This run uses the IHP SG13G2 PDK with a modified .lib file. The gates' delay, capacitance and power values were changed, so the results differ from those of the original IHP SG13G2. The other PDK files (.lef, .gds, wire RC) are unchanged.

## config.mk

```make
export PLATFORM = ihp-sg13g2
export DESIGN_NAME = div_core_arbiter
export DESIGN_NICKNAME = d
export VERILOG_FILES = /design/src/rtl/div_core_arbiter.sv
export SDC_FILE = /design/constraint.sdc
export NUM_CORES = 1
export LEC_CHECK = 0
export ABC_AREA = 1
export BUFFER_PORTS_ARGS = -buffer_cell sg13g2_buf_2
export CORE_MARGIN = 18
export CORE_UTILIZATION = 45
export CTS_BUF_LIST = sg13g2_buf_8
export DETAILED_ROUTE_END_ITERATION = 8
export LIB_FILES = /design/modified/sg13g2_stdcell_typ_1p20V_25C.lib
export PLACE_DENSITY = 0.84
export SYNTH_ARGS = -nofsm -noshare
export SYNTH_HDL_FRONTEND = slang
export SYNTH_SLANG_ARGS = --single-unit
```

## constraint.sdc

```tcl
create_clock -name clk -period 1.4 [get_ports clk]
set_input_delay 0.07 -clock clk [delete_from_list [all_inputs] [get_ports clk]]
set_output_delay 0.07 -clock clk [all_outputs]
set_load 0.05 [all_outputs]
```

## src/rtl/div_core_arbiter.sv

```systemverilog
// Shares one unsigned divider core among NUM_REQ requesters.
// Round-robin grant, one op in flight, flush drains the core.
//
// Ports:
//   clk, rst             clock, synchronous active-high reset
//   flush                discard in-flight work
//   req_valid/req_ready  per-requester op handshake
//   req_dividend, req_divisor, req_*_clz, req_divisor_is_zero
//                        per-requester operands
//   resp_valid/resp_ready per-requester result handshake
//   resp_quotient, resp_remainder  shared result bus
//   core_start, core_dividend, core_divisor, core_*_clz,
//   core_divisor_is_zero  operands and start pulse to the core
//   core_done, core_quotient, core_remainder  core completion
module div_core_arbiter #(
  parameter int NUM_REQ   = 2,
  parameter int DIV_WIDTH = 32,
  parameter int CW        = $clog2(DIV_WIDTH)
) (
  input  logic                    clk,
  input  logic                    rst,
  input  logic                    flush,

  input  logic [NUM_REQ-1:0]      req_valid,
  output logic [NUM_REQ-1:0]      req_ready,
  input  logic [NUM_REQ-1:0][DIV_WIDTH-1:0] req_dividend,
  input  logic [NUM_REQ-1:0][DIV_WIDTH-1:0] req_divisor,
  input  logic [NUM_REQ-1:0][CW-1:0] req_dividend_clz,
  input  logic [NUM_REQ-1:0][CW-1:0] req_divisor_clz,
  input  logic [NUM_REQ-1:0]      req_divisor_is_zero,

  output logic [NUM_REQ-1:0]      resp_valid,
  input  logic [NUM_REQ-1:0]      resp_ready,
  output logic [DIV_WIDTH-1:0]    resp_quotient,
  output logic [DIV_WIDTH-1:0]    resp_remainder,

  output logic                    core_start,
  output logic [DIV_WIDTH-1:0]    core_dividend,
  output logic [DIV_WIDTH-1:0]    core_divisor,
  output logic [CW-1:0]           core_dividend_clz,
  output logic [CW-1:0]           core_divisor_clz,
  output logic                    core_divisor_is_zero,
  input  logic                    core_done,
  input  logic [DIV_WIDTH-1:0]    core_quotient,
  input  logic [DIV_WIDTH-1:0]    core_remainder
);

  localparam int GW = (NUM_REQ > 1) ? $clog2(NUM_REQ) : 1;

  typedef enum logic [1:0] {
    IDLE  = 2'd0,
    BUSY  = 2'd1,
    DRAIN = 2'd2,
    RESP  = 2'd3
  } state_t;

  state_t state_q;
  state_t state_d;

  logic [GW-1:0]        last_q;
  logic [GW-1:0]        owner_q;
  logic [DIV_WIDTH-1:0] quo_q;
  logic [DIV_WIDTH-1:0] rem_q;

  logic [GW-1:0] gnt;
  logic          any_req;
  logic [GW-1:0] idx;
  logic          grant_fire;
  logic          capture;

  // Round-robin pick: scan upward starting just past last grant.
  always_comb begin
    any_req = 1'b0;
    gnt     = '0;
    idx     = '0;
    for (int k = 1; k <= NUM_REQ; k++) begin
      idx = GW'((int'(last_q) + k) % NUM_REQ);
      if (!any_req && req_valid[idx]) begin
        any_req = 1'b1;
        gnt     = idx;
      end
    end
  end

  assign grant_fire = (state_q == IDLE) && !flush
                   && !rst && any_req;

  // Only a clean completion in BUSY loads the result.
  assign capture = (state_q == BUSY) && core_done
                && !flush;

  // State register
  always_ff @(posedge clk) begin
    if (rst) begin
      state_q <= IDLE;
    end else begin
      state_q <= state_d;
    end
  end

  // Next-state logic
  always_comb begin
    state_d = state_q;
    unique case (state_q)
      IDLE: begin
        if (grant_fire) state_d = BUSY;
      end
      BUSY: begin
        if (core_done) begin
          state_d = flush ? IDLE : RESP;
        end else if (flush) begin
          // Core cannot be aborted; wait it out.
          state_d = DRAIN;
        end
      end
      DRAIN: begin
        if (core_done) state_d = IDLE;
      end
      RESP: begin
        if (flush || resp_ready[owner_q]) begin
          state_d = IDLE;
        end
      end
      default: state_d = IDLE;
    endcase
  end

  // Output logic
  always_comb begin
    req_ready  = '0;
    resp_valid = '0;
    core_start = 1'b0;
    if (grant_fire) begin
      req_ready[gnt] = 1'b1;
      core_start     = 1'b1;
    end
    if ((state_q == RESP) && !rst) begin
      resp_valid[owner_q] = 1'b1;
    end
  end

  // Grant bookkeeping and result registers
  always_ff @(posedge clk) begin
    if (rst) begin
      last_q  <= GW'(NUM_REQ - 1);
      owner_q <= '0;
      quo_q   <= '0;
      rem_q   <= '0;
    end else begin
      if (grant_fire) begin
        last_q  <= gnt;
        owner_q <= gnt;
      end
      if (capture) begin
        quo_q <= core_quotient;
        rem_q <= core_remainder;
      end
    end
  end

  // Operands follow the current grant candidate.
  assign core_dividend        = req_dividend[gnt];
  assign core_divisor         = req_divisor[gnt];
  assign core_dividend_clz    = req_dividend_clz[gnt];
  assign core_divisor_clz     = req_divisor_clz[gnt];
  assign core_divisor_is_zero = req_divisor_is_zero[gnt];

  assign resp_quotient  = quo_q;
  assign resp_remainder = rem_q;

endmodule

```

## ihp-sg13g2_excerpts/config.mk

```make
# Excerpt of ihp-sg13g2/config.mk
# The design's config.mk overrides what is set with ?=.
export DONT_USE_CELLS += \
sg13g2_lgcp_1 \
sg13g2_sighold \
sg13g2_slgcp_1 \
sg13g2_dfrbp_2
export IO_PLACER_V ?= Metal2
export IO_PLACER_H ?= Metal3
export CORE_MARGIN ?= 17.5
export PLACE_DENSITY ?= 0.65
export MIN_ROUTING_LAYER    ?= Metal2
export MAX_ROUTING_LAYER    ?= Metal5
```

## ihp-sg13g2_excerpts/tech.lef

```lef
# Excerpt of ihp-sg13g2/lef/sg13g2_tech.lef
LAYER Metal2
  TYPE ROUTING ;
  DIRECTION VERTICAL ;
  PITCH 0.48 ;
  WIDTH 0.20 ;
END Metal2
LAYER Metal3
  TYPE ROUTING ;
  DIRECTION HORIZONTAL ;
  PITCH 0.42 ;
  WIDTH 0.20 ;
END Metal3
LAYER Metal4
  TYPE ROUTING ;
  DIRECTION VERTICAL ;
  PITCH 0.48 ;
  WIDTH 0.20 ;
END Metal4
LAYER Metal5
  TYPE ROUTING ;
  DIRECTION HORIZONTAL ;
  PITCH 0.42 ;
  WIDTH 0.20 ;
END Metal5
# Excerpt of ihp-sg13g2/lef/sg13g2_stdcell.lef
SITE CoreSite
  CLASS CORE ;
  SIZE 0.48 BY 3.78 ;
END CoreSite
```

## ihp-sg13g2_excerpts/setRC.tcl

```tcl
# Excerpt of ihp-sg13g2/setRC.tcl
# kohm/um and pF/um, for estimates until the routed wires are extracted.
set_layer_rc -layer Metal2 -resistance 2.53519E-03 -capacitance 1.69121E-04
set_layer_rc -layer Metal3 -resistance 1.54329E-03 -capacitance 1.82832E-04
set_layer_rc -layer Metal4 -resistance 6.31424E-04 -capacitance 1.66454E-04
set_layer_rc -layer Metal5 -resistance 6.84051E-04 -capacitance 8.57431E-05
set_wire_rc -signal -resistance 2.07259E-03 -capacitance 1.73072E-04
set_wire_rc -clock -resistance 2.48603E-03 -capacitance 1.44812E-04
```

## ihp-sg13g2_excerpts/modified/cells.lib

```liberty
/* modified .lib: these are not the original PDK's values */
/* An excerpt, not the whole library; the values are the modified ones that the flow read. Cells:
   for some kinds of gate, the type with the most instances after synthesis (run 1). Some cells of
   the worst setup path after layout (run 1) are included. Delay tables are given for some arcs of
   that path, cut to the rows and columns near its slews and loads. Where several tables fit an
   arc's edges, the slowest sets its delay; tables that set no delay on this path are left out.
   Further tables are examples, with their first few index points only. Everything else is left out.
   */
/* /design/modified/sg13g2_stdcell_typ_1p20V_25C.lib (modified) */
library (sg13g2_stdcell_typ_1p20V_25C) {
  delay_model : table_lookup;
  capacitive_load_unit (1,pf);
  leakage_power_unit : "1pW";
  time_unit : "1ns";
  voltage_unit : "1V";
  nom_voltage : 1.2;
  power_lut_template (POWER_7x7ds1) {
    variable_1 : input_transition_time;
    variable_2 : total_output_net_capacitance;
  }
  lu_table_template (TIMING_DELAY_7x7ds1) {
    variable_1 : input_net_transition;
    variable_2 : total_output_net_capacitance;
  }
  power_lut_template (passive_POWER_7x1ds1) {
    variable_1 : input_transition_time;
  }
  cell (sg13g2_a21oi_1) {
    area : 9.072;
    cell_leakage_power : 77.8444;
    pin (Y) {
      direction : "output";
      function : "!((A1*A2)+B1)";
    }
    pin (A1) {
      direction : "input";
      capacitance : 0.00349615;
      rise_capacitance : 0.00346367;
      fall_capacitance : 0.00352863;
    }
    pin (A2) {
      direction : "input";
      capacitance : 0.00353741;
      rise_capacitance : 0.00359115;
      fall_capacitance : 0.00348367;
    }
    pin (B1) {
      direction : "input";
      capacitance : 0.00333882;
      rise_capacitance : 0.00342061;
      fall_capacitance : 0.00325704;
    }
  }
  cell (sg13g2_a21oi_2) {
    area : 14.5152;
    pin (Y) {
      direction : "output";
      function : "!((A1*A2)+B1)";
      timing () {
        related_pin : "A1";
        timing_sense : negative_unate;
        timing_type : combinational;
        cell_rise (TIMING_DELAY_7x7ds1) {
          index_1 ("0.0186, 0.0966");
          index_2 ("0.001, 0.0468");
          values ( \
            "0.0469581, 0.196372", \
            "0.0740277, 0.231982" \
          );
        }
      }
    }
    pin (A1) {
      direction : "input";
      capacitance : 0.00674313;
      rise_capacitance : 0.00667941;
      fall_capacitance : 0.00680683;
    }
    pin (A2) {
      direction : "input";
      capacitance : 0.00705312;
      rise_capacitance : 0.00715878;
      fall_capacitance : 0.00694747;
    }
    pin (B1) {
      direction : "input";
      capacitance : 0.00654253;
      rise_capacitance : 0.00670671;
      fall_capacitance : 0.00637833;
    }
  }
  cell (sg13g2_and3_1) {
    area : 12.7008;
    cell_leakage_power : 89.4638;
    pin (X) {
      direction : "output";
      function : "(A*B*C)";
      timing () {
        related_pin : "A";
        timing_sense : positive_unate;
        timing_type : combinational;
        cell_rise (TIMING_DELAY_7x7ds1) {
          index_1 ("0.0186, 0.0966, 0.174");
          index_2 ("0.001, 0.0234");
          values ( \
            "0.0746173, 0.137372", \
            "0.101011, 0.164189", \
            "0.120225, 0.184677" \
          );
        }
      }
    }
    pin (A) {
      direction : "input";
      capacitance : 0.00347394;
      rise_capacitance : 0.00346418;
      fall_capacitance : 0.00348368;
    }
    pin (B) {
      direction : "input";
      capacitance : 0.00344474;
      rise_capacitance : 0.00350245;
      fall_capacitance : 0.00338704;
    }
    pin (C) {
      direction : "input";
      capacitance : 0.0034558;
      rise_capacitance : 0.00352996;
      fall_capacitance : 0.00338164;
    }
  }
  cell (sg13g2_buf_16) {
    area : 45.36;
    cell_leakage_power : 1260.7;
    pin (X) {
      direction : "output";
      function : "A";
      timing () {
        related_pin : "A";
        timing_sense : positive_unate;
        timing_type : combinational;
        cell_rise (TIMING_DELAY_7x7ds1) {
          index_1 ("0.0186, 0.0966, 0.174");
          index_2 ("0.001, 0.3744");
          values ( \
            "0.0621263, 0.144236", \
            "0.103907, 0.187341", \
            "0.131009, 0.216681" \
          );
        }
      }
    }
    pin (A) {
      direction : "input";
      capacitance : 0.0255748;
      rise_capacitance : 0.0260037;
      fall_capacitance : 0.025146;
    }
  }
  cell (sg13g2_buf_8) {
    area : 23.5872;
    pin (X) {
      direction : "output";
      function : "A";
      timing () {
        related_pin : "A";
        timing_sense : positive_unate;
        timing_type : combinational;
        cell_rise (TIMING_DELAY_7x7ds1) {
          index_1 ("0.0186, 0.0966, 0.174, 0.3294");
          index_2 ("0.001, 0.1872");
          values ( \
            "0.0620161, 0.142869", \
            "0.103983, 0.186141", \
            "0.131286, 0.215624", \
            "0.170767, 0.260059" \
          );
        }
        cell_fall (TIMING_DELAY_7x7ds1) {
          index_1 ("0.0966, 0.174");
          index_2 ("0.001, 0.1872");
          values ( \
            "0.11122, 0.185316", \
            "0.13868, 0.215178" \
          );
        }
      }
    }
    pin (A) {
      direction : "input";
      capacitance : 0.0128487;
      rise_capacitance : 0.0130633;
      fall_capacitance : 0.0126341;
    }
  }
  cell (sg13g2_dfrbpq_1) {
    area : 48.9888;
    cell_leakage_power : 250.153;
    pin (Q) {
      direction : "output";
      function : "IQ";
    }
    pin (CLK) {
      direction : "input";
      capacitance : 0.00401604;
      rise_capacitance : 0.00430556;
      fall_capacitance : 0.00367826;
      internal_power () {
        rise_power (passive_POWER_7x1ds1) {
          index_1 ("0.0186, 0.0966");
          values ( \
            "0.00938978, 0.00906142" \
          );
        }
      }
    }
    pin (D) {
      direction : "input";
      capacitance : 0.00205845;
      rise_capacitance : 0.00204382;
      fall_capacitance : 0.00207309;
    }
    pin (RESET_B) {
      direction : "input";
      capacitance : 0.00737566;
      rise_capacitance : 0.00739006;
      fall_capacitance : 0.00736365;
    }
    ff (IQ,IQN) {
      clear : "RESET_B'";
      clocked_on : "CLK";
      next_state : "D";
    }
  }
  cell (sg13g2_dfrbpq_2) {
    area : 50.8032;
    pin (Q) {
      direction : "output";
      function : "IQ";
      timing () {
        related_pin : "CLK";
        timing_sense : non_unate;
        timing_type : rising_edge;
        cell_fall (TIMING_DELAY_7x7ds1) {
          index_1 ("0.0186, 0.0966");
          index_2 ("0.001, 0.0468");
          values ( \
            "0.255198, 0.350629", \
            "0.312691, 0.408011" \
          );
        }
      }
    }
    pin (CLK) {
      direction : "input";
      capacitance : 0.00402964;
      rise_capacitance : 0.00431965;
      fall_capacitance : 0.00369128;
    }
    pin (D) {
      direction : "input";
      capacitance : 0.00206376;
      rise_capacitance : 0.00204933;
      fall_capacitance : 0.0020782;
    }
    pin (RESET_B) {
      direction : "input";
      capacitance : 0.00743954;
      rise_capacitance : 0.00745457;
      fall_capacitance : 0.00742703;
    }
    ff (IQ,IQN) {
      clear : "RESET_B'";
      clocked_on : "CLK";
      next_state : "D";
    }
  }
  cell (sg13g2_inv_1) {
    area : 5.4432;
    cell_leakage_power : 29.6115;
    pin (Y) {
      direction : "output";
      function : "!(A)";
      timing () {
        related_pin : "A";
        timing_sense : negative_unate;
        timing_type : combinational;
        cell_rise (TIMING_DELAY_7x7ds1) {
          index_1 ("0.0186, 0.0966, 0.174");
          index_2 ("0.001, 0.0234, 0.039");
          values ( \
            "0.0189195, 0.0781051, 0.117886", \
            "0.0366467, 0.117189, 0.158555", \
            "0.0455026, 0.148148, 0.194338" \
          );
        }
      }
    }
    pin (A) {
      direction : "input";
      capacitance : 0.00278143;
      rise_capacitance : 0.00283162;
      fall_capacitance : 0.00273124;
    }
  }
  cell (sg13g2_mux2_1) {
    area : 18.144;
    cell_leakage_power : 140.413;
    pin (X) {
      direction : "output";
      function : "(!S*A0)+(S*A1)";
      internal_power () {
        related_pin : "S";
        rise_power (POWER_7x7ds1) {
          index_1 ("0.0186, 0.0966");
          index_2 ("0.001, 0.0234, 0.039");
          values ( \
            "0.00853216, 0.00888993, 0.00891578", \
            "0.0084463, 0.00878593, 0.00884082" \
          );
        }
      }
    }
    pin (A0) {
      direction : "input";
      capacitance : 0.00322544;
      rise_capacitance : 0.00327469;
      fall_capacitance : 0.00317617;
    }
    pin (A1) {
      direction : "input";
      capacitance : 0.00334615;
      rise_capacitance : 0.0033952;
      fall_capacitance : 0.00329709;
    }
    pin (S) {
      direction : "input";
      capacitance : 0.00585836;
      rise_capacitance : 0.00591204;
      fall_capacitance : 0.00580467;
    }
  }
  cell (sg13g2_mux2_2) {
    area : 19.9584;
    pin (X) {
      direction : "output";
      function : "(!S*A0)+(S*A1)";
      timing () {
        related_pin : "S";
        timing_sense : negative_unate;
        timing_type : combinational;
        when : "(A0 * !A1)";
        cell_fall (TIMING_DELAY_7x7ds1) {
          index_1 ("0.0186, 0.0966");
          index_2 ("0.001, 0.0468, 0.078");
          values ( \
            "0.246338, 0.367373, 0.425949", \
            "0.297708, 0.419131, 0.477405" \
          );
        }
      }
    }
    pin (A0) {
      direction : "input";
      capacitance : 0.00321561;
      rise_capacitance : 0.0032614;
      fall_capacitance : 0.00316982;
    }
    pin (A1) {
      direction : "input";
      capacitance : 0.00333531;
      rise_capacitance : 0.00338126;
      fall_capacitance : 0.00328937;
    }
    pin (S) {
      direction : "input";
      capacitance : 0.00584893;
      rise_capacitance : 0.00590278;
      fall_capacitance : 0.00579507;
    }
  }
  cell (sg13g2_nand2_2) {
    area : 10.8864;
    cell_leakage_power : 114.022;
    pin (Y) {
      direction : "output";
      function : "!(A*B)";
      timing () {
        related_pin : "A";
        timing_sense : negative_unate;
        timing_type : combinational;
        cell_rise (TIMING_DELAY_7x7ds1) {
          index_1 ("0.0186, 0.0966");
          index_2 ("0.001, 0.0468");
          values ( \
            "0.0271916, 0.115302", \
            "0.0518326, 0.172038" \
          );
        }
      }
    }
    pin (A) {
      direction : "input";
      capacitance : 0.0076046;
      rise_capacitance : 0.00773054;
      fall_capacitance : 0.00747868;
    }
    pin (B) {
      direction : "input";
      capacitance : 0.00776986;
      rise_capacitance : 0.00809514;
      fall_capacitance : 0.00744457;
    }
  }
  cell (sg13g2_nor2_2) {
    area : 10.8864;
    cell_leakage_power : 91.2236;
    pin (Y) {
      direction : "output";
      function : "!(A+B)";
      timing () {
        related_pin : "A";
        timing_sense : negative_unate;
        timing_type : combinational;
        cell_rise (TIMING_DELAY_7x7ds1) {
          index_1 ("0.0186, 0.0966, 0.174");
          index_2 ("0.001, 0.0234");
          values ( \
            "0.0358491, 0.0966447", \
            "0.0570826, 0.124577", \
            "0.0678773, 0.146264" \
          );
        }
      }
      internal_power () {
        related_pin : "B";
        rise_power (POWER_7x7ds1) {
          index_1 ("0.0186, 0.0966");
          index_2 ("0.001, 0.0234, 0.039");
          values ( \
            "0.00271466, 0.00323099, 0.00329432", \
            "0.00268381, 0.00286768, 0.00293967" \
          );
        }
      }
    }
    pin (A) {
      direction : "input";
      capacitance : 0.00864695;
      rise_capacitance : 0.00857882;
      fall_capacitance : 0.00871507;
    }
    pin (B) {
      direction : "input";
      capacitance : 0.00835044;
      rise_capacitance : 0.00856917;
      fall_capacitance : 0.00813169;
    }
  }
  cell (sg13g2_or2_1) {
    area : 9.072;
    cell_leakage_power : 103.406;
    pin (X) {
      direction : "output";
      function : "(A+B)";
      timing () {
        related_pin : "A";
        timing_sense : positive_unate;
        timing_type : combinational;
        cell_rise (TIMING_DELAY_7x7ds1) {
          index_1 ("0.0186, 0.0966, 0.174");
          index_2 ("0.001, 0.0234, 0.039");
          values ( \
            "0.047348, 0.102766, 0.13925", \
            "0.0785655, 0.134424, 0.170952", \
            "0.0986975, 0.155286, 0.19178" \
          );
        }
      }
    }
    pin (A) {
      direction : "input";
      capacitance : 0.00286375;
      rise_capacitance : 0.00285279;
      fall_capacitance : 0.0028747;
    }
    pin (B) {
      direction : "input";
      capacitance : 0.00266466;
      rise_capacitance : 0.00272479;
      fall_capacitance : 0.00260451;
    }
  }
  cell (sg13g2_tiehi) {
    area : 7.2576;
    cell_leakage_power : 27.2911;
    pin (L_HI) {
      direction : "output";
      function : "1";
    }
  }
}
```

Results with the modified .lib:
The excerpt's cells in the synthesized netlist (run 1)
{ "synth_cells_by_type": {"columns": ["cell_type", "n", "total_area_um2"], "rows": [
  ["nor2_2", 112, 1219.3],
  ["mux2_1", 75, 1360.8],
  ["dfrbpq_1", 68, 3331.2],
  ["buf_16", 17, 771.1],
  ["buf_8", 7, 165.1],
  ["inv_1", 6, 32.7],
  ["a21oi_1", 3, 27.2],
  ["and3_1", 2, 25.4],
  ["nand2_2", 2, 21.8],
  ["a21oi_2", 1, 14.5],
  ["or2_1", 1, 9.1],
  ["tiehi", 1, 7.3],
  ["types not in the excerpt (14)", 117, 1391.6],
  ["total", 412, 8377.1]
]} }

Worst setup path after layout (run 1), arc by arc
Loads are pin plus wire capacitance. Wire resistance can move a delay away from a plain table lookup.
{ "layout_launch": {"path_type": "flip-flop to output port", "launch_clock_arrival_ns": 0.2896} }
{ "layout_path_arcs": {"columns": ["cell_type", "arc", "edge_in_out", "wire_delay_in_ns", "input_slew_ns", "load_pF", "arc_delay_ns", "out_arrival_ns"], "rows": [
  ["dfrbpq_2", "CLK->Q", "rise->fall", 0.0000, 0.0373, 0.0140, 0.2961, 0.5856],
  ["a21oi_2", "A1->Y", "fall->rise", 0.0002, 0.0529, 0.0156, 0.1075, 0.6933],
  ["buf_8", "A->X", "rise->rise", 0.0002, 0.0968, 0.0733, 0.1354, 0.8290],
  ["buf_16", "A->X", "rise->rise", 0.0012, 0.0559, 0.1533, 0.1142, 0.9444],
  ["buf_16", "A->X", "rise->rise", 0.0039, 0.0576, 0.0330, 0.0900, 1.0383],
  ["mux2_2", "S->X", "rise->fall", 0.0003, 0.0263, 0.0244, 0.3128, 1.3514],
  ["buf_8", "A->X", "fall->fall", 0.0008, 0.1051, 0.0592, 0.1367, 1.4889]
]} }
{ "layout_capture": {"arrival_time_ns": 1.4904, "t_required_ns": 1.3300, "path_slack_ns": -0.1604} }

Results with the modified .lib:
==> results of run 1 <==
## kinds of logic (layout without fill, tap and decap cells)
family	count (synthesis)	in the layout
compound gates	4	4
buf+inv	41	528
flops	68	68
mux	75	75
other cells	1	68
simple gates	223	223
## cell type report
type / count / area share
sequential: 68 / 0.2324
multi-input combinational: 302 / 0.2791
tie: 68 / 0.03439
timing repair buffer: 490 / 0.4152
clock inverter: 12 / 0.006068
inverter: 9 / 0.004930
clock buffer: 17 / 0.02794
## sequential cells by signal (all words and copies together), names as in the netlist
signal,flops
resp_quotient,32
last_q,1
owner_q,1
resp_remainder,32
state_q,2
## final timing paths
check / to / depth (start not counted) / slack (ps)
max: core_divisor[31] / 6 / -160
max reg2reg: resp_remainder[12] / 7 / -10
min reg2reg: resp_remainder[11] / 2 / 460
min: resp_remainder[10] / 3 / 30
## timing repair
action                                  in CTS  in global routing
endpoints found under the setup margin      78                124
pin swaps                                    2                  2
cloned                                       0                  0
resized for setup                          116                 33
hold buffers                                62                  1
setup buffers                                6                  3
hold endpoints to repair                    62                  1
## layer usage
layer   global-route usage  wire, µm
Metal5                   0        10
Metal4             0.02048      1960
Metal3              0.1989     13010
Metal2              0.3834     19040
## cells in the final DEF (no fill, tap or decap)
| cell type | instances |
|---|---|
| nand2_1 | 2 |
| inv_4 | 1 |
| a21oi_1 | 3 |
| inv_2 | 14 |
| buf_4 | 70 |
| dfrbpq_1 | 66 |
| buf_8 | 51 |
| tiehi | 68 |
| inv_8 | 1 |
| nor4_1 | 1 |
| nor2_1 | 26 |
| nor4_2 | 1 |
| or2_1 | 1 |
| buf_16 | 6 |
| nand2_2 | 2 |
| nor2_2 | 114 |
| nor2b_1 | 1 |
| a21oi_2 | 1 |
| nor3_1 | 17 |
| and2_2 | 1 |
| buf_2 | 297 |
| and3_1 | 2 |
| and2_1 | 2 |
| dlygate4sd3_1 | 63 |
| nor3_2 | 52 |
| mux2_2 | 11 |
| buf_1 | 20 |
| dfrbpq_2 | 2 |
| mux2_1 | 64 |
| inv_1 | 5 |
| nand3_1 | 1 |
## critical path, stage by stage, from the launching register on
cell and delay [ps]:
dfrbpq_2 300, a21oi_2 110, buf_8 140, buf_16 110, buf_16 90, mux2_2 310, buf_8 140
## per-stage QoR
step / area, µm² / hold WS [ps] / util
5_1_grt: 14350 / 16.83 / 0.7986
3_5_place_dp: 11760 / 282.7 / 0.6541
4_1_cts: 14030 / 1.646 / 0.7806
2_1_floorplan: 8863 / 194.8 / -
6_report: 14350 / 25.70 / 0.7986
3_3_place_gp: 11760 / 278.5 / 0.6541
## power by group through the flow
stage	clock (mW)	combinational (mW)	sequential [mW]
6_report	1.47	2.68	2.70
5_1_grt	1.58	2.81	2.71
4_1_cts	1.49	2.52	2.68
3_5_place_dp	0	2.27	2.70
3_3_place_gp	0	2.21	2.69
2_1_floorplan	0	1.38	3.04
==> key figures, run 1 <==
Power
  • Internal power: 4.123 mW
  • Overall Power: a little under 7 mW
  • VDD IR max: 12.06 mV
  • Switching share of power: 0.3973
  • Switch Pwr: 2.718 mW
  • Leak: 259.0 nW
  • Share of total power in the clock network: 0.215
  • Gate power share: 0.391
  • Sequential share of power: 0.394
  • Power Density: approximately 480 mW/mm²

CTS
  • Clock Latency Late Sink: about 300 ps
  • Cts bufs inserted: 17
  • CTS max path bufs: 2
  • Worst-path clk slew: approximately 40 ps
  • TritonCTS Sinks: approximately 70
  • TritonCTS clock tree: done
  • Htree depth: 4
  • Clk root buf: buf_8

Synthesis
  • Synthesized flop and latch total: 68
  • Cell count after synthesis: approximately 410
  • Synth cell count leaders: 112 x nor2_2, 75 x mux2_1, 68 x dfrbpq_1
  • Register area share after synthesis: 0.3977
  • Synth Flop Type: dfrbpq_1
  • XOR/XNOR Fraction of Synth Area: 0
  • Most common cell in the netlist: nor2_2
  • Compound-Gate Fraction of Synth Area: 0.004982
  • Post-synth top area share: 0.3977
  • Main combinational cell family by area after synthesis: simple AND/OR/NAND/NOR gates
  • Largest area contributor in the netlist: dfrbpq_1
  • Unique masters post-synth: 26
  • Mapped Area: 0.008377 mm²
  • Simple-gate share of the synthesized area: 0.3063
  • Mux share of post-synthesis cell area: 0.1624
  • Yosys warnings: 1
  • Synth top area cells: dfrbpq_1 40%, mux2_1 16%, nor2_2 15%
  • Mean Syn Cell Area: a little over 20 µm²

Critical path
  • Startpoint class of the critical path: register
  • CP Capture Type: primary output
  • Origin of the worst setup path: last_q
  • Crit path max fanout: 8
  • Reg2reg start: state_q[1]
  • Setup CP Type: register to primary output
  • CP arrival: approximately 1500 ps
  • Worst path required time: about 1300 ps

Placed design
  • Port Buf Inserts: around 370
  • Placed cell count: ~870
  • DP Worst Slack: 44.68 ps
  • Dpl hpwl: 24900 µm
  • RD Place Congestion: 0.5880

Finish
  • Final std cells w/o fill: just under 1000
  • Reg area: 0.003335 mm²
  • Fin nets: ~1200
  • Share of cells above drive strength 1: 0.6460
  • Number of inserted diodes: 0
  • Filler Cells Inserted: roughly 640
  • Area of the multi-input gates: 0.004006 mm²
  • Synth-to-layout area growth: 71.32%

Drt
  • Drt first pass iters: 4
  • First DRT Iteration DRCs: around 390
  • Final ANT Viol Nets: 0
  • Final WL: around 34000 µm
  • DRC: 0
  • Vias: 5296
  • Detail-routed via count per cell: about 5.5
  • Avg WL per Cell: ~35 µm

STA
  • Pins over their fanout limit: 1
  • Worst-margin pin slew: between 300 and 400 ps
  • Final min period: between 1500 and 2000 ps
  • Endpoints failing hold: 0
  • Slew HR: 0.8538
  • Setup TNS: -8840 ps
  • Post-route clock skew: 7.251 ps
  • Max-slew violation count: 0
  • Crit share post-route: 1.115
  • FMAX: 0.6409 GHz
  • Fin worst setup slack: -160.4 ps
  • Unrepaired setup endpoints after global routing: true
  • Setup violations, final: between 70 and 80

Die
  • # rows: 35
  • Die height: around 170 µm
  • I/O pin cnt: between 300 and 400
  • Die area: between 0.02 and 0.03 mm²
  • Die X: 172.4 µm
  • Starting Density: 0.4661
  • N_taps: 0
  • Core ar.: 0.01797 mm²

Global route
  • GR Overflow Total: 0
  • Initial antenna violation count: 0
  • Total GRT Usage: 0.1449
  • First-pass GRT wire length: 45650 µm
  • Number of global-route vias before repair: between 5000 and 6000
  • Largest net degree at the start of global routing: 17

Outcome
  • Failing checks: max-fanout violations, negative setup slack
  • Status: finished with violations

Min path
  • Hold WC Path Type: input pin to register
  • Hold path start: core_remainder[10]

Flow run
  • Max-cap violation count: 0
Note: power is estimated with default switching activity, not from simulation.
==> inputs of run 2 (changes only) <==
--- a/config.mk
+++ b/config.mk
@@ -13,6 +13,7 @@
 export DETAILED_ROUTE_END_ITERATION = 8
 export LIB_FILES = /design/modified/sg13g2_stdcell_typ_1p20V_25C.lib
 export PLACE_DENSITY = 0.84
+export SKIP_LAST_GASP = 1
 export SYNTH_ARGS = -nofsm -noshare
 export SYNTH_HDL_FRONTEND = slang
 export SYNTH_SLANG_ARGS = --single-unit
Results with the modified .lib:
==> run 2 against run 1 <==
Global-route usage stayed put; die area stayed put; wire length stayed put; cell count stayed put; the run still ends with max-fanout violations, negative setup slack unresolved; register-to-register slack hardly changed; total power stayed put; first-iteration DRC count stayed put; via count stayed put; setup slack stayed put; hold slack stayed put; flip-flop and latch count stayed put; non-clock buffer count stayed put; critical path type unchanged; highest routed layer unchanged.
==> key figures, run 2 (synthesis results as in run 1) <==
Drt
  • Vias: 5296 (unchanged)
  • Drt first pass iters: 4 (unchanged)
  • Avg WL per Cell: 35.22 µm (unchanged)
  • First DRT Iteration DRCs: 385 (unchanged)
  • Final ANT Viol Nets: 0 (unchanged)
  • Detail-routed via count per cell: 5.482 (unchanged)
  • Final WL: 34020 µm (unchanged)
  • DRC: 0 (unchanged)

STA
  • Crit share post-route: 1.115 (unchanged)
  • Endpoints failing hold: 0 (unchanged)
  • Fin worst setup slack: -160.4 ps (unchanged)
  • Post-route clock skew: 7.251 ps (unchanged)
  • Pins over their fanout limit: 1 (unchanged)
  • Worst-margin pin slew: 366.5 ps (unchanged)
  • FMAX: 0.6409 GHz (unchanged)
  • Max-slew violation count: 0 (unchanged)
  • Setup violations, final: 76 (unchanged)
  • Final min period: 1560 ps (unchanged)
  • Slew HR: 0.8538 (unchanged)
  • Unrepaired setup endpoints after global routing: true (unchanged)

Critical path
  • R2R Path End: resp_remainder[12] (unchanged)
  • Crit path max fanout: 8 (unchanged)
  • Crit path max-delay family: buffers and inverters (unchanged)
  • Slowest CP cell: mux2_2 (unchanged)
  • CP Buf/Inv Count: 4 (unchanged)
  • CP cell instances: a21oi_2 > buf_8 > buf_16 > buf_16 > mux2_2 > buf_8 (unchanged)
  • Origin of the worst setup path: last_q (unchanged)
  • Startpoint class of the critical path: register (unchanged)
  • Reg2reg start: state_q[1] (unchanged)
  • Setup CP Type: register to primary output (unchanged)
  • CP max stage delay: 310 ps (about the same)
  • R2r setup slk: -10 ps (about the same)
  • CP Capture Type: primary output (unchanged)
  • FF-to-FF path depth: 7 (unchanged)
  • Crit path capture: core_divisor[31] (unchanged)
  • Worst path required time: 1330 ps (about the same)
  • WP depth: 6 (unchanged)
  • CP arrival: 1490 ps (about the same)

Flow run
  • Max-cap violation count: 0 (unchanged)

CTS
  • Htree depth: 4 (unchanged)
  • TritonCTS clock tree: done (unchanged)
  • Cts bufs inserted: 17 (unchanged)
  • CTS max path bufs: 2 (unchanged)
  • Clk root buf: buf_8 (unchanged)
  • TritonCTS Sinks: 68 (unchanged)
  • Clock Latency Late Sink: 300 ps (about the same)
  • Worst-path clk slew: 40 ps (about the same)

Die
  • # rows: 35 (unchanged)
  • N_taps: 0 (unchanged)
  • I/O pin cnt: 366 (unchanged)
  • Starting Density: 0.4661 (unchanged)
  • Die X: 172.4 µm (unchanged)
  • Die area: 0.02974 mm² (unchanged)
  • Core ar.: 0.01797 mm² (unchanged)
  • Die height: 172.4 µm (unchanged)

Global route
  • Number of global-route vias before repair: 5303 (unchanged)
  • Largest net degree at the start of global routing: 17 (unchanged)
  • Initial antenna violation count: 0 (unchanged)
  • GR Overflow Total: 0 (unchanged)
  • First-pass GRT wire length: 45650 µm (unchanged)
  • Total GRT Usage: 0.1449 (unchanged)

Outcome
  • Status: finished with violations (unchanged)
  • Failing checks: max-fanout violations, negative setup slack (unchanged)

Finish
  • Commonest non-fill, non-tap cell in the layout: buf_2 (unchanged)
  • Fin nets: 1178 (unchanged)
  • Final Util: 0.7986 (unchanged)
  • Number of inserted diodes: 0 (unchanged)
  • Share of cells above drive strength 1: 0.6460 (unchanged)
  • Final std cells w/o fill: 966 (unchanged)
  • Commonest cells after routing, fill and taps aside: 297 x buf_2, 114 x nor2_2, 70 x buf_4 (unchanged)
  • Synth-to-layout area growth: 71.32% (unchanged)

Placed design
  • RD Place Congestion: 0.5880 (unchanged)
  • Dpl hpwl: 24900 µm (unchanged)
  • Placed cell count: 865 (unchanged)
  • Port Buf Inserts: 365 (unchanged)

Power
  • VDD IR max: 12.06 mV (unchanged)
  • Leak: 259.0 nW (unchanged)
  • Power Density: 476.7 mW/mm² (unchanged)

Min path
  • Hold WC Path Type: input pin to register (unchanged)
## run 2: cell counts in the layout (fill, tap and decap cells not counted)
Identical to the previous run, type by type.
## run 2: report_power, final
group | internal (mW) | switching (mW) | total [mW]
combinational | 0.900 | 1.78 | 2.68
clock | 0.691 | 0.778 | 1.47
sequential | 2.53 | 0.163 | 2.70
## run 2: through the flow
step | total power, mW | setup TNS [ps] | setup WS [ps] | hold WS (ps) | instance area, µm²
finish | 6.841 | -8840 | -160.4 | 25.70 | 14350
global route | 7.103 | -13840 | -228.2 | 16.83 | 14350
CTS | 6.690 | -8171 | -160.0 | 1.646 | 14030
detailed placement | 4.972 | 0 | 44.68 | 282.7 | 11760
global placement | 4.898 | 0 | 105.3 | 278.5 | 11760
floorplan | 4.415 | 0 | 76.72 | 194.8 | 8863
## run 2: worst min path at each step
stage | startpoint | endpoint | slack (ps) | depth (start not counted)
floorplan | core_remainder[13] | resp_remainder[13] | 190 | 2
global placement | core_remainder[20] | resp_remainder[20] | 280 | 3
detailed placement | core_remainder[20] | resp_remainder[20] | 280 | 3
CTS | core_remainder[9] | resp_remainder[9] | 2 | 3
global route | core_remainder[10] | resp_remainder[10] | 20 | 3
finish | core_remainder[10] | resp_remainder[10] | 30 | 3
## run 2: final cells by class
cell class	count	area, µm²
timing repair buffer	490	5958
multi-input combinational	302	4006
fill	641	3620
sequential	68	3335
tie	68	493.5
clock buffer	17	401.0
clock inverter	12	87.09
inverter	9	70.76
## run 2: tightest hold or removal path: stages
cell and delay [ps]:
buf_2 70, nor2_1 70, nor3_1 50
## run 2: layer usage
metal | wire length, µm | vias up | global-route usage
Metal5 | 10 | - | 0
Metal1 | - | 2466 | -
Metal2 | 19040 | 2594 | 0.3834
Metal4 | 1960 | 4 | 0.02048
Metal3 | 13010 | 232 | 0.1989
## run 2: what timing repair did
action / 4_1_cts / 5_1_grt
setup buffers: 6 / 3
hold buffers: 62 / 1
pin swaps: 2 / 2
resized for setup: 116 / 33
endpoints found under the hold margin: 62 / 1
endpoints found under the setup margin: 78 / 124
==> inputs of run 3 (changes only) <==
--- a/config.mk
+++ b/config.mk
@@ -12,6 +12,7 @@
 export CTS_BUF_LIST = sg13g2_buf_8
 export DETAILED_ROUTE_END_ITERATION = 8
 export LIB_FILES = /design/modified/sg13g2_stdcell_typ_1p20V_25C.lib
+export MAX_ROUTING_LAYER = Metal4
 export PLACE_DENSITY = 0.84
 export SKIP_LAST_GASP = 1
 export SYNTH_ARGS = -nofsm -noshare
Results with the modified .lib:
==> run 3 against run 2 <==
The run still ends with max-fanout violations, negative setup slack unresolved; sequential share of layout area rose by 0.074 points; non-clock buffer count fell by 1; via count fell by 0.36%; setup slack got worse by 44 ps; fmax fell by 2.7%; clock power barely moved; count of clock-buffer cells in the layout did not move.
==> key figures, run 3 (synthesis results as in run 1) <==
Drt
  • Detail-routed via count per cell: 5.468 (was 5.482)
  • Final ANT Viol Nets: 0 (unchanged)
  • Metal2 wire length: 19430 µm (was 19040 µm)
  • Wire length on Metal3: 13070 µm (was 13010 µm)
  • Avg WL per Cell: 35.71 µm (was 35.22 µm)
  • First DRT Iteration DRCs: 410 (was 385)
  • Drt first pass iters: 5 (was 4)
  • Final WL: 34460 µm (was 34020 µm)
  • DR WL Metal4: 1959 µm (was 1960 µm)
  • DRC: 0 (unchanged)
  • Vias: 5277 (was 5296)

STA
  • Crit share post-route: 1.146 (was 1.115)
  • Fin worst setup slack: -204.4 ps (was -160.4 ps)
  • Worst-margin pin slew: 363.1 ps (was 366.5 ps)
  • FMAX: 0.6233 GHz (was 0.6409 GHz)
  • Final min period: 1604 ps (was 1560 ps)
  • Max-slew violation count: 0 (unchanged)
  • Setup TNS: -9653 ps (was -8840 ps)
  • Pins over their fanout limit: 1 (unchanged)
  • Setup violations, final: 76 (unchanged)
  • Endpoints failing hold: 0 (unchanged)
  • Slew HR: 0.8552 (was 0.8538)
  • Post-route clock skew: 7.063 ps (was 7.251 ps)
  • Unrepaired setup endpoints after global routing: true (unchanged)

Finish
  • Fin nets: 1177 (was 1178)
  • Cell area after layout: 0.01431 mm² (was 0.01435 mm²)
  • Number of inserted diodes: 0 (unchanged)
  • Commonest non-fill, non-tap cell in the layout: buf_2 (unchanged)
  • Area of the multi-input gates: 0.004004 mm² (was 0.004006 mm²)
  • Synth-to-layout area growth: 70.78% (was 71.32%)
  • Commonest cells after routing, fill and taps aside: 300 x buf_2, 114 x nor2_2, 71 x buf_4 (was 297 x buf_2, 114 x nor2_2, 70 x buf_4)
  • Share of cells above drive strength 1: 0.6466 (was 0.6460)
  • Filler Cells Inserted: 647 (was 641)
  • Final Util: 0.7961 (was 0.7986)
  • Final std cells w/o fill: 965 (was 966)
  • Reg area: 0.003335 mm² (unchanged)

Critical path
  • R2r setup slk: -10 ps (about the same)
  • R2R Path End: resp_remainder[12] (unchanged)
  • Crit path max fanout: 7 (was 8)
  • Slowest CP cell: mux2_1 (was mux2_2)
  • CP max stage delay: 320 ps (was 310 ps)
  • Origin of the worst setup path: last_q (unchanged)
  • Crit path capture: core_divisor[29] (was core_divisor[31])
  • FF-to-FF path depth: 7 (unchanged)
  • Startpoint class of the critical path: register (unchanged)
  • Worst path required time: 1330 ps (about the same)
  • CP cell instances: a21oi_2 > buf_8 > buf_16 > buf_8 > mux2_1 > buf_4 (was a21oi_2 > buf_8 > buf_16 > buf_16 > mux2_2 > buf_8)
  • Reg2reg start: state_q[1] (unchanged)
  • CP most frequent cell: buf_8
  • CP arrival: 1530 ps (was 1490 ps)
  • CP Capture Type: primary output (unchanged)
  • Setup CP Type: register to primary output (unchanged)

CTS
  • Htree depth: 4 (unchanged)
  • TritonCTS clock tree: done (unchanged)
  • CTS max path bufs: 2 (unchanged)
  • Worst-path clk slew: 40 ps (about the same)
  • Clock Latency Late Sink: 300 ps (about the same)
  • Cts bufs inserted: 17 (unchanged)
  • Clk root buf: buf_8 (unchanged)
  • TritonCTS Sinks: 68 (unchanged)

Die
  • Starting Density: 0.4661 (unchanged)
  • Die area: 0.02974 mm² (unchanged)
  • # rows: 35 (unchanged)
  • Core ar.: 0.01797 mm² (unchanged)
  • N_taps: 0 (unchanged)
  • I/O pin cnt: 366 (unchanged)
  • Die X: 172.4 µm (unchanged)
  • Die height: 172.4 µm (unchanged)

Global route
  • Number of global-route vias before repair: 5308 (was 5303)
  • Largest net degree at the start of global routing: 17 (unchanged)
  • GR Overflow Total: 0 (unchanged)
  • Initial antenna violation count: 0 (unchanged)
  • Total GRT Usage: 0.2014 (was 0.1449)
  • First-pass GRT wire length: 46250 µm (was 45650 µm)

Placed design
  • Port Buf Inserts: 365 (unchanged)
  • Placed cell count: 865 (unchanged)
  • RD Place Congestion: 0.7382 (was 0.5880)
  • DP Area: 0.01176 mm² (unchanged)
  • Dpl hpwl: 24900 µm (unchanged)

Power
  • Power Density: 478.7 mW/mm² (was 476.7 mW/mm²)
  • VDD IR max: 12.06 mV (about the same)
  • Leak: 258.2 nW (was 259.0 nW)

Outcome
  • Status: finished with violations (unchanged)
  • Failing checks: max-fanout violations, negative setup slack (unchanged)

Min path
  • Hold WC Path Type: input pin to register (unchanged)

Flow run
  • Max-cap violation count: 0 (unchanged)
==> run 3: changes by cell type in the layout (fill, tap and decap cells not counted), sizes merged <==
cell / previous run / this run
buf: 444 / 443
==> run 3: critical path, delay by kind of cell (launching register included) <==
family          cells  cell delay, ps
flops               1             300
mux                 1             320
buf+inv             4             510
compound gates      1             110
==> run 3: power by group <==
| part | internal (mW) | switching, mW | total [mW] |
|---|---|---|---|
| combinational | 0.893 | 1.78 | 2.68 |
| sequential | 2.53 | 0.165 | 2.70 |
| clock | 0.691 | 0.782 | 1.47 |
| total | 4.12 | 2.73 | 6.85 |
==> run 3: stage by stage <==
step                      total power, mW  hold WS [ps]  setup slack [ps]
after floorplan                     4.415         194.8             76.72
after global placement              4.898         278.5             105.3
after detailed placement            4.972         282.7             44.68
after CTS                           6.690         1.646            -160.0
final                               6.848         25.36            -204.4
after global routing                7.103         17.58            -250.9
==> run 3: layout make-up <==
cell class,count,share of cell area
clock buffer,17,0.02803
clock inverter,12,0.006088
inverter,9,0.004946
multi-input combinational,302,0.2799
sequential,68,0.2331
tie,68,0.03450
timing repair buffer,489,0.4134
==> run 3: what timing repair did <==
item,4_1_cts,5_1_grt
resized for setup,116,33
hold endpoints to repair,62,1
pin swaps,2,2
endpoints found under the setup margin,78,124
setup buffers,6,2
hold buffers,62,1
==> run 3: worst min-delay path by stage <==
stage | slack, ps | end | cells past startpoint | startpoint
5_1_grt | 20 | resp_remainder[10] | 3 | core_remainder[10]
2_1_floorplan | 190 | resp_remainder[13] | 2 | core_remainder[13]
6_report | 30 | resp_remainder[10] | 3 | core_remainder[10]
4_1_cts | 2 | resp_remainder[9] | 3 | core_remainder[9]
3_3_place_gp | 280 | resp_remainder[20] | 3 | core_remainder[20]
3_5_place_dp | 280 | resp_remainder[20] | 3 | core_remainder[20]
==> run 3: per-layer routing <==
metal / global-route usage / share of wire
Metal5: - / 0
Metal3: 0.1999 / 0.38
Metal4: 0.009936 / 0.057
Metal2: 0.3950 / 0.56
